$ cat src/rtl/cpu_run_ctrl.sv
// Run controller: program load, reset/start sequencing and cycle limit.
// Optional halt-on-zero-instruction stop: define RUN_CTRL_HALT_ON_ZERO_EN.
module cpu_run_ctrl #(
  parameter int IMEM_DEPTH = 256,
  parameter int ADDR_W     = 8,
  parameter int CNT_W      = 16
) (
  input  logic              clk_i,
  input  logic              rst_i,
  input  logic              ld_valid_i,
  output logic              ld_ready_o,
  input  logic [31:0]       ld_data_i,
  input  logic              ld_last_i,
  input  logic              go_i,
  input  logic              abort_i,
  input  logic [CNT_W-1:0]  cycle_limit_i,
  input  logic [31:0]       instr_i,
  output logic              imem_we_o,
  output logic [ADDR_W-1:0] imem_addr_o,
  output logic [31:0]       imem_wdata_o,
  output logic              cpu_rst_n_o,
  output logic              cpu_start_o,
  output logic [1:0]        state_o,
  output logic [ADDR_W:0]   words_o,
  output logic [CNT_W-1:0]  cycles_o,
  output logic              err_o,
  output logic              halted_o
);

  typedef enum logic [1:0] {
    IDLE = 2'b00,
    LOAD = 2'b01,
    RUN  = 2'b10,
    DONE = 2'b11
  } state_e;

  localparam logic [ADDR_W:0] FULL = (ADDR_W+1)'(IMEM_DEPTH);

  state_e            state_q, state_d;
  logic              ld_ready_q, ld_ready_d;
  logic              imem_we_q, imem_we_d;
  logic [ADDR_W-1:0] imem_addr_q, imem_addr_d;
  logic [31:0]       imem_wdata_q, imem_wdata_d;
  logic              cpu_rst_n_q, cpu_rst_n_d;
  logic              cpu_start_q, cpu_start_d;
  logic [ADDR_W:0]   words_q, words_d;
  logic [CNT_W-1:0]  cycles_q, cycles_d;
  logic [CNT_W-1:0]  limit_q, limit_d;
  logic              err_q, err_d;
  logic              halted_q, halted_d;

  logic              accept;
  logic              halt_hit;
  logic              limit_hit;
  logic [ADDR_W:0]   base;
  logic [CNT_W-1:0]  cycles_inc;

  assign accept     = ld_valid_i & ld_ready_q & ~abort_i;
  assign cycles_inc = cycles_q + 1'b1;
  assign limit_hit  = (limit_q != '0) && (cycles_inc == limit_q);
  assign base       = (state_q == IDLE) ? '0 : words_q;

`ifdef RUN_CTRL_HALT_ON_ZERO_EN
  // a zero word past the first CPU edge is treated as end of program
  assign halt_hit = (instr_i == 32'h0) && (cycles_q != '0);
`else
  logic unused_instr;
  assign unused_instr = ^instr_i;
  assign halt_hit     = 1'b0;
`endif

  always_comb begin
    state_d      = state_q;
    words_d      = words_q;
    cycles_d     = cycles_q;
    limit_d      = limit_q;
    err_d        = err_q;
    halted_d     = halted_q;
    imem_we_d    = 1'b0;
    imem_addr_d  = imem_addr_q;
    imem_wdata_d = imem_wdata_q;
    if (abort_i) begin
      state_d = IDLE;
    end else begin
      unique case (state_q)
        IDLE, LOAD: begin
          if (accept) begin
            if (state_q == IDLE) begin
              err_d    = 1'b0;
              halted_d = 1'b0;
            end
            imem_we_d    = 1'b1;
            imem_addr_d  = base[ADDR_W-1:0];
            imem_wdata_d = ld_data_i;
            words_d      = base + 1'b1;
            if (ld_last_i) begin
              state_d = IDLE;
            end else if (words_d == FULL) begin
              state_d = IDLE;
              err_d   = 1'b1;
            end else begin
              state_d = LOAD;
            end
          end else if (go_i && state_q == IDLE) begin
            state_d  = RUN;
            cycles_d = '0;
            limit_d  = cycle_limit_i;
          end
        end
        RUN: begin
          if (cycles_q != '1) cycles_d = cycles_inc;
          if (limit_hit || halt_hit) state_d = DONE;
          if (halt_hit) halted_d = 1'b1;
        end
        DONE: begin
          if (go_i) state_d = IDLE;
        end
        default: state_d = IDLE;
      endcase
    end
    ld_ready_d  = (state_d == IDLE) || (state_d == LOAD);
    cpu_rst_n_d = (state_d == RUN) || (state_d == DONE);
    cpu_start_d = (state_d == RUN);
  end

  always_ff @(posedge clk_i or negedge rst_i) begin
    if (!rst_i) begin
      state_q      <= IDLE;
      ld_ready_q   <= 1'b1;
      imem_we_q    <= 1'b0;
      imem_addr_q  <= '0;
      imem_wdata_q <= '0;
      cpu_rst_n_q  <= 1'b0;
      cpu_start_q  <= 1'b0;
      words_q      <= '0;
      cycles_q     <= '0;
      limit_q      <= '0;
      err_q        <= 1'b0;
      halted_q     <= 1'b0;
    end else begin
      state_q      <= state_d;
      ld_ready_q   <= ld_ready_d;
      imem_we_q    <= imem_we_d;
      imem_addr_q  <= imem_addr_d;
      imem_wdata_q <= imem_wdata_d;
      cpu_rst_n_q  <= cpu_rst_n_d;
      cpu_start_q  <= cpu_start_d;
      words_q      <= words_d;
      cycles_q     <= cycles_d;
      limit_q      <= limit_d;
      err_q        <= err_d;
      halted_q     <= halted_d;
    end
  end

  assign state_o      = state_q;
  assign ld_ready_o   = ld_ready_q;
  assign imem_we_o    = imem_we_q;
  assign imem_addr_o  = imem_addr_q;
  assign imem_wdata_o = imem_wdata_q;
  assign cpu_rst_n_o  = cpu_rst_n_q;
  assign cpu_start_o  = cpu_start_q;
  assign words_o      = words_q;
  assign cycles_o     = cycles_q;
  assign err_o        = err_q;
  assign halted_o     = halted_q;

endmodule

$ cat config.mk
export PLATFORM = ihp-sg13g2
export DESIGN_NAME = cpu_run_ctrl
export DESIGN_NICKNAME = d
export VERILOG_FILES = /design/src/rtl/cpu_run_ctrl.sv
export SDC_FILE = /design/constraint.sdc
export NUM_CORES = 1
export LEC_CHECK = 0
export ABC_AREA = 1
export BUFFER_PORTS_ARGS = -buffer_cell sg13g2_buf_4
export CORE_UTILIZATION = 52
export DETAILED_ROUTE_END_ITERATION = 12
export PLACE_DENSITY_LB_ADDON = 0.3
export SLEW_MARGIN = 25
export SYNTH_ARGS = -nofsm -noshare
export SYNTH_HDL_FRONTEND = slang
export SYNTH_SLANG_ARGS = --single-unit
$ cat constraint.sdc
create_clock -name clk_i -period 3.01 [get_ports clk_i]
set_clock_uncertainty 0.05 [all_clocks]
set_input_delay 0.4515 -clock clk_i [delete_from_list [all_inputs] [get_ports clk_i]]
set_output_delay 0.4515 -clock clk_i [all_outputs]
set_load 0.005 [all_outputs]
# Word level (Yosys, flattened, before mapping)
# Index checks and enable logic that the tools add are counted.
# W data, S select, Z words.
word_totals:
  regBits: 88
  latchBits: 0
  mem_bits_rw: 0
  rom_bits: 0
  out_inout_bits: 73
  n_memories: 0
classes:
  n_addsub: 2
  mul: 0
  div_mod_pow: 0
  magnitude_cmp: 0
  eq_ne: 12
  shift: 0
  n_mux: 19
  n_bitwise: 4
  reduce_logical: 12
op_table:
  columns: ["op", "count"]
  rows:
  - ["$mux W16", 3]
  - ["$pmux W16 S2", 1]
  - ["$add A16 B1 Y16 const B", 1]
  - ["$eq A16 B16 Y1", 1]
  - ["$ne A16 B16 Y1 const B", 1]
  - ["$reduce_bool A16 Y1", 1]
  - ["$mux W2", 5]
  - ["$add A9 B1 Y9 const B", 1]
  - ["$eq A9 B9 Y1 const B", 1]
  - ["$mux W9", 1]
  - ["$eq A2 B2 Y1 const B", 4]
  - ["$mux W1", 8]
  - ["$ne A2 B2 Y1 const B", 3]
  - ["$pmux W2 S3", 1]
  - ["$reduce_and A5 Y1", 1]
  - ["$eq A2 B1 Y1 const B", 2]
  - ["$logic_not A2 Y1", 2]
  - ["$reduce_and A4 Y1", 1]
  - ["$reduce_and A3 Y1", 1]
  - ["$and A1 B1 Y1", 2]
  - ["$logic_and A1 B1 Y1", 2]
  - ["$logic_or A1 B1 Y1", 2]
  - ["$not A1 Y1", 2]
  - ["$reduce_bool A2 Y1", 1]
  - ["$reduce_or A2 Y1", 1]

# Longest topological paths before layout
# Gate-level depths: netlist of the first run.
depth:
  ltp_word: 11
  ltp_mapped: 17
  depth_no_buf: 17

# Worst setup path after synthesis of the first run
# No wires, ideal clock.
synth_timing:
  path_type: "reg-to-reg"
  startpoint: "reg cycles_q[0] (netlist: cycles_o[0])"
  endpoint: "reg state_q[0] (netlist: state_o[0])"
  setup_ns: 0.118
  arrival_ns: 1.682
  setup_slack_ns: 1.160
  path_stages_with_launch: 15
  period_less_slack_ns: 1.850
  path_cell_list: "dfrbpq_1 nand2_2 nor3_2 nand4_1 nor3_2 nand4_1 nor2_2 nand3_1 nand2_2 nand2_1 nand2_1 nand3_1 nor2_2 nor2b_1 nor2b_2"
synth_via:
  elab_chain_len: 6
synth_rtl:
  columns: ["element", "line_no", "source"]
  rows:
  - ["start, declared", "47", "logic [CNT_W-1:0] cycles_q, cycles_d;"]
  - ["start signal, assigned", "149", "cycles_q <= cycles_d;"]
  - ["$add A16 B1 Y16", "59", "assign cycles_inc = cycles_q + 1'b1;"]
  - ["$eq A16 B16 Y1", "60", "assign limit_hit = (limit_q != '0) && (cycles_inc == limit_q);"]
  - ["$logic_and A1 B1 Y1", "60", null]
  - ["$mux W2", "112", "if (limit_hit || halt_hit) state_d = DONE;"]
  - ["$pmux W2 S3", "85", "unique case (state_q)"]
  - ["$mux W2", "82", "if (abort_i) begin"]
  - ["named net state_d[0]", "39", "state_e state_q, state_d;"]
  - ["end signal, assigned", "141", "state_q <= state_d;"]
  - ["end, declared", "39", null]
# The timed path passes the listed nets, and every way through them passes these cells.
# A chain may end at the register's enable or synchronous reset.

# Worst setup path after layout of the first run
layout_timing:
  startpoint: "reg cycles_q[0] (netlist: cycles_o[0])"
  endpoint: "reg cycles_q[10] (netlist: cycles_o[10])"
layout_via:
  elab_chain_len: 3
layout_rtl:
  columns: ["element", "line_no"]
  rows:
  - ["$add A16 B1 Y16 or $ne A16 B16 Y1 (tied branches)", "59, 111"]
  - ["$mux W16 or $ne A2 B2 Y1 (tied branches)", null]
  - ["$pmux W16 S2 or $reduce_and A5 Y1 (tied branches)", null]
# Parallel ways exist; a longest one is shown, timed or not. The select of a mux whose other input is x is not followed.

==> results of run 1 <==
==> tightest hold or removal path: stages <==
cell     delay [ns]
buf_4          0.06
nor2_1         0.05
a21oi_1        0.03
==> layout make-up <==
type                       instances  area, sq um
clock buffer                      17          392
clock inverter                     9         49.0
fill                             625         4140
inverter                          56          308
multi-input combinational        259         2690
sequential                        87         4260
tie                                1         7.26
timing repair buffer             158         2050
==> sequential cells by signal, summed over array words and instances (netlist names) <==
register and flops:
imem_wdata_o 32, cycles_o 16, limit_q 16, words_o 9
imem_addr_o 8, cpu_rst_n_o 1, cpu_start_o 1, err_o 1
imem_we_o 1, ld_ready_o 1, state_o 1
==> metrics by stage <==
stage / cell area (sq um) / instances / utilization [%] / setup WS, ns / power, mW
after floorplan: 7390 / 418 / - / 1.16 / 2.29
after global placement: 9320 / 561 / 67.1 / 0.672 / 2.65
after detailed placement: 9320 / 561 / 67.1 / 0.603 / 2.68
after CTS: 9760 / 587 / 70.2 / 0.566 / 3.39
after global routing: 9760 / 587 / 70.2 / 0.292 / 3.51
final: 9760 / 587 / 70.2 / 0.522 / 3.37
==> layer usage <==
metal   track usage (%)  wire [microns]
Metal3             12.2            5930
Metal5                0               0
Metal2             22.6            8410
Metal4                0             178
==> kinds of logic (layout without fill, tap and decap cells) <==
family          after synthesis  in the layout  synth area share (%)
compound gates               53             53                  6.67
simple gates                156            156                  18.1
xor+xnor                     14             14                  2.75
flops                        87             87                  57.6
other cells                   1              1                0.0982
mux                          36             36                  8.83
buf+inv                      71            240                  5.94
==> report_power, final <==
group          switching (mW)  internal (mW)
logic                   0.251          0.381
clock network           0.298          0.410
registers               0.111           1.91
==> final timing paths <==
check | start | end | slack, ns
setup / recovery | cycles_o[0]$_DFFE_PN0P_ | cycles_o[10]$_DFFE_PN0P_ | 0.52
hold / removal | cycle_limit_i[4] | limit_q[4]$_DFFE_PN0P_ | 0.24
setup reg to reg | cycles_o[0]$_DFFE_PN0P_ | cycles_o[10]$_DFFE_PN0P_ | 0.52
hold reg to reg | imem_addr_o[0]$_DFFE_PN0P_ | imem_addr_o[0]$_DFFE_PN0P_ | 0.24
max in group asynchronous | rst_i | imem_addr_o[4]$_DFFE_PN0P_ | 1.96
min in group asynchronous | rst_i | limit_q[8]$_DFFE_PN0P_ | 0.27
==> placed cells by master, fill, tap and decap left out <==
| cell type | instances |
|---|---|
| buf_4 | 126 |
| dfrbpq_1 | 87 |
| inv_1 | 63 |
| nor2_1 | 42 |
| nand2_1 | 41 |
| mux2_1 | 36 |
| buf_1 | 33 |
| nand3_1 | 31 |
| o21ai_1 | 25 |
| a21oi_1 | 24 |
| buf_8 | 16 |
| xnor2_1 | 12 |
| nor3_1 | 9 |
| nand4_1 | 8 |
| nor2b_1 | 6 |
| nand3b_1 | 4 |
| nand2_2 | 3 |
| nor3_2 | 3 |
| nand2b_1 | 3 |
| a21o_1 | 3 |
| inv_2 | 2 |
| nor2_2 | 2 |
| xor2_1 | 2 |
| and3_1 | 2 |
| and2_1 | 1 |
| a22oi_1 | 1 |
| nor2b_2 | 1 |
| tielo | 1 |
==> reports/results.txt, run 1 <==
Outcome: complete, but fails checks
Failing checks: max-fanout violations
Row count: 31
CTS tree: built
Vias in the first global route: 3379
Worst path max stage delay: 0.31 ns
Worst hold path type: in2reg
Cell variety after synth: 27
GP Congestion: 0.487
# DRC: 0
Post-synth top cells: 87 x dfrbpq_1, 54 x inv_1, 42 x nor2_1
Initial antenna violation count: 0
Worst r2r path cells: 12
Worst slew pin tran: 0.293 ns
Synth area leader: dfrbpq_1
Share of layout cells above drive strength 1: 26.1%
Period minus WS final: 2.49 ns
FF+latch count, synth: 87
CTS sink count: 87
Final max-slew violation count: 0
Synth top area cells: dfrbpq_1 58%, mux2_1 8.8%, nor2_1 4.1%
Seq/Total Area, Yosys: 57.6%
Largest net degree at the start of global routing: 17
Top delay family on crit path: simple AND/OR/NAND/NOR gates
Worst-skew pair later-pin latency: 0.34 ns
Area Overhead vs Synth: 32.0%
WP depth: 12
WHS: 0.238 ns
CTS max path bufs: 2
Synthesized area: 0.00739 sq mm
Crit path buffers/inverters: 2
Number of tapcells: 0
Crit path cell chain: nand2_2 -> nor3_2 -> nand4_1 -> nor3_2 -> nand4_1 -> nor3_2 -> nand3_1 -> nand3_1 -> nand2_2 -> buf_1 -> buf_1 -> o21ai_1
Total grt overflow: 0
VDD IR max: 0.0105 V
Die width: 154 microns
Routed Antenna Nets: 0
Crit path capture type: flip-flop
Cells after Synth: 418
Clock Pin Slew Worst Setup and Hold Paths: 0.04 ns
Synth Flop Type: dfrbpq_1
H-tree Lvls: 4
Syn_nets: 504
CP Class: reg2reg
Via count: 3269
DR WL/cell: 24.7 microns
Startpoint types: flip-flop
I/O Buffers: 125
Slew HR: 88.3%
Final setup violation count: 0
I/O pin count: 159
Vias per Instance: 5.57
Most frequent cell after synthesis: dfrbpq_1
Most frequent CP cell: nor3_2
Gr usage total: 8.39%
Nets@finish: 666
F_max: 402 MHz
Setup_tns: 0 ns
Hold path depth: 3
Aggregate routed wire length: 14500 microns
CTS root buffer: buf_4
Synth warn: 1
Syn_area_per_cell: 17.7 sq um
Worst path slowest cell: nand4_1
CP required: 3.16 ns
Max-fanout violation count: 1
Starting Density: 53.2%
Final Hold Viols: 0
Power Dens Cells: 345 mW/mm^2
# diodes: 0
Max Cap Viol: 0
Post-CTS Hold Fix Bufs: 0
Setup bufs post-CTS: 0
First-pass GRT wire length: 22600 microns
Core area: 0.0139 sq mm
1st-pass router iterations: 4
Leakage power: 337 nW
WP data arrival: 2.64 ns
DRT iter0 DRCs: 161
RSZ-0062 raised after global routing: no
Number of CTS-inserted buffers: 17
PostCTS Resize Cnt: 0
Part of the cycle the worst path needs: 82.7%
Die area: 0.0238 sq mm
DPL Wire Length: 11700 microns
Crit path max fanout: 8
Yosys top cell area share: 57.6%
Die H: 154 microns
Power figures use the tool's default switching activity.
==> run 2, diff against run 1 <==
Settings changed: CORE_UTILIZATION 52 to 51.
Clock period 3.01 ns to 2.6 ns, I/O delays scaled along.
==> run 2 against run 1 <==
  * The flow still finishes with violations (max-fanout violations)
  * Global-route usage down 0.10 points
  * Sequential share of layout area down 0.15 points
  * Critical path depth down 1
  * Flip-flop and latch count unchanged
  * Utilization down 0.60 points
  * Register-to-register slack worse by 0.19 ns
  * Largest power group unchanged
==> reports/results.txt, run 2 (synthesis gave the netlist of run 1 again) <==
Commonest non-fill, non-tap cell in the layout: buf_4
Internal power: 3.13 mW
Area Overhead vs Synth: 32.4%
Power Dens Cells: 397 mW/mm^2
Worst slew pin tran: 0.348 ns
Outcome: complete, but fails checks
Vias per Instance: 5.57
I/O pin count: 159
Core area: 0.0141 sq mm
Die width: 155 microns
Startpoint types: flip-flop
PostCTS Resize Cnt: 0
Largest net degree at the start of global routing: 17
WP data arrival: 2.41 ns
Final instance area: 0.00979 sq mm
Nets@finish: 670
# diodes: 0
CTS sink count: 87
Setup_tns: 0 ns
Die H: 155 microns
Power share of the combinational group: 18.9%
Seq pwr share: 60.3%
Slew HR: 86.1%
Number of CTS-inserted buffers: 17
Register area: 0.00426 sq mm
Sw power: 0.750 mW
Share of layout cells above drive strength 1: 26.4%
Footprint of the multi-input gates: 0.00269 sq mm
Reg2Reg Setup Slack: 0.34 ns
CTS max path bufs: 2
First-pass GRT wire length: 22600 microns
Setup bufs post-CTS: 0
Via count: 3292
Metal3 routed WL: 6310 microns
CTS tree: built
CP Class: reg2reg
CP required: 2.75 ns
DRT iter0 DRCs: 189
Final setup violation count: 0
Final Hold Viols: 0
H-tree Lvls: 4
Post-CTS Hold Fix Bufs: 0
Aggregate routed wire length: 14500 microns
Util after Layout: 69.6%
Number of tapcells: 0
PnR worst setup slack: 0.336 ns
DR WL/cell: 24.5 microns
Max Cap Viol: 0
Fill count: 649
Clock Power Share: 20.8%
Starting Density: 52.6%
Initial antenna violation count: 0
Sw frac: 19.3%
Row count: 31
Period minus WS final: 2.26 ns
F_max: 442 MHz
1st-pass router iterations: 4
RSZ-0062 raised after global routing: no
Total grt overflow: 0
Worst hold path type: in2reg
Vias in the first global route: 3347
Gr usage total: 8.29%
Leakage power: 342 nW
Failing checks: max-fanout violations
GP Congestion: 0.481
Worst-skew pair later-pin latency: 0.33 ns
Placement Setup Slack: 0.414 ns
VDD IR max: 0.00556 V
Metal4 WL: 243 microns
Die area: 0.0242 sq mm
CTS root buffer: buf_4
Largest register FFs: 32
Commonest cells after routing, fill and taps aside: 126 x buf_4, 87 x dfrbpq_1, 63 x inv_1
WL Metal2: 7900 microns
Part of the cycle the worst path needs: 87.1%
Final max-slew violation count: 0
I/O Buffers: 125
Max-fanout violation count: 1
# DRC: 0
Clock Pin Slew Worst Setup and Hold Paths: 0.03 ns
Crit path max fanout: 8
DPL Wire Length: 11800 microns
Placed inst area: 0.00935 sq mm
Crit path capture type: flip-flop
Routed Antenna Nets: 0
==> run 2: changes by cell type in the layout (fill, tap and decap cells not counted), sizes merged <==
cell,delta
buf,+4
==> run 2: final cells by class <==
cell class / count / share of cell area [%]
Clock buffer: 17 / 4.00
Timing Repair Buffer: 162 / 21.3
Clock inverter: 9 / 0.500
Multi-Input combinational cell: 259 / 27.4
Inverter: 56 / 3.15
Tie cell: 1 / 0.0741
Sequential cell: 87 / 43.5
==> run 2: power groups by stage <==
stage | combinational (mW) | clock [mW] | sequential (mW)
global route | 0.808 | 0.882 | 2.37
floorplan | 0.313 | 0 | 2.33
detailed placement | 0.743 | 0 | 2.36
global placement | 0.730 | 0 | 2.35
finish | 0.734 | 0.807 | 2.34
CTS | 0.750 | 0.824 | 2.35
==> run 2: worst paths after layout <==
kind / depth (start not counted) / start / end
setup / recovery: 11 / cycles_o[0]$_DFFE_PN0P_ / cycles_o[1]$_DFFE_PN0P_
min in group asynchronous: 1 / rst_i / cycles_o[11]$_DFFE_PN0P_
setup reg to reg: 11 / cycles_o[0]$_DFFE_PN0P_ / cycles_o[1]$_DFFE_PN0P_
hold reg to reg: 2 / imem_addr_o[0]$_DFFE_PN0P_ / imem_addr_o[0]$_DFFE_PN0P_
hold / removal: 3 / cycle_limit_i[7] / limit_q[7]$_DFFE_PN0P_
max in group asynchronous: 4 / rst_i / cycles_o[0]$_DFFE_PN0P_
==> run 2: worst max-delay path, stage by stage, from the launching register on <==
cell and delay (ns):
dfrbpq_1 0.26, nand2_2 0.09, nor3_2 0.16, nand4_1 0.19, nor3_2 0.20, nand4_1 0.31
nor3_2 0.18, nand3_1 0.19, nand3_1 0.08, nand2_2 0.14, buf_1 0.17, o21ai_1 0.10
==> run 2: layer usage <==
layer   vias to the layer above  track usage (%)  part of all wire (%)
Metal4                        0                0                   1.7
Metal3                       58             12.8                    44
Metal2                     1453             21.3                    55
Metal5                        -                0                     0
Metal1                     1781                -                     -
==> run 2: through the flow <==
stage	power, mW	cells	hold slack, ns
5_1_grt	4.06	591	0.164
3_3_place_gp	3.08	565	0.233
6_report	3.88	591	0.180
4_1_cts	3.92	591	0.170
2_1_floorplan	2.65	418	0.225
3_5_place_dp	3.10	565	0.234
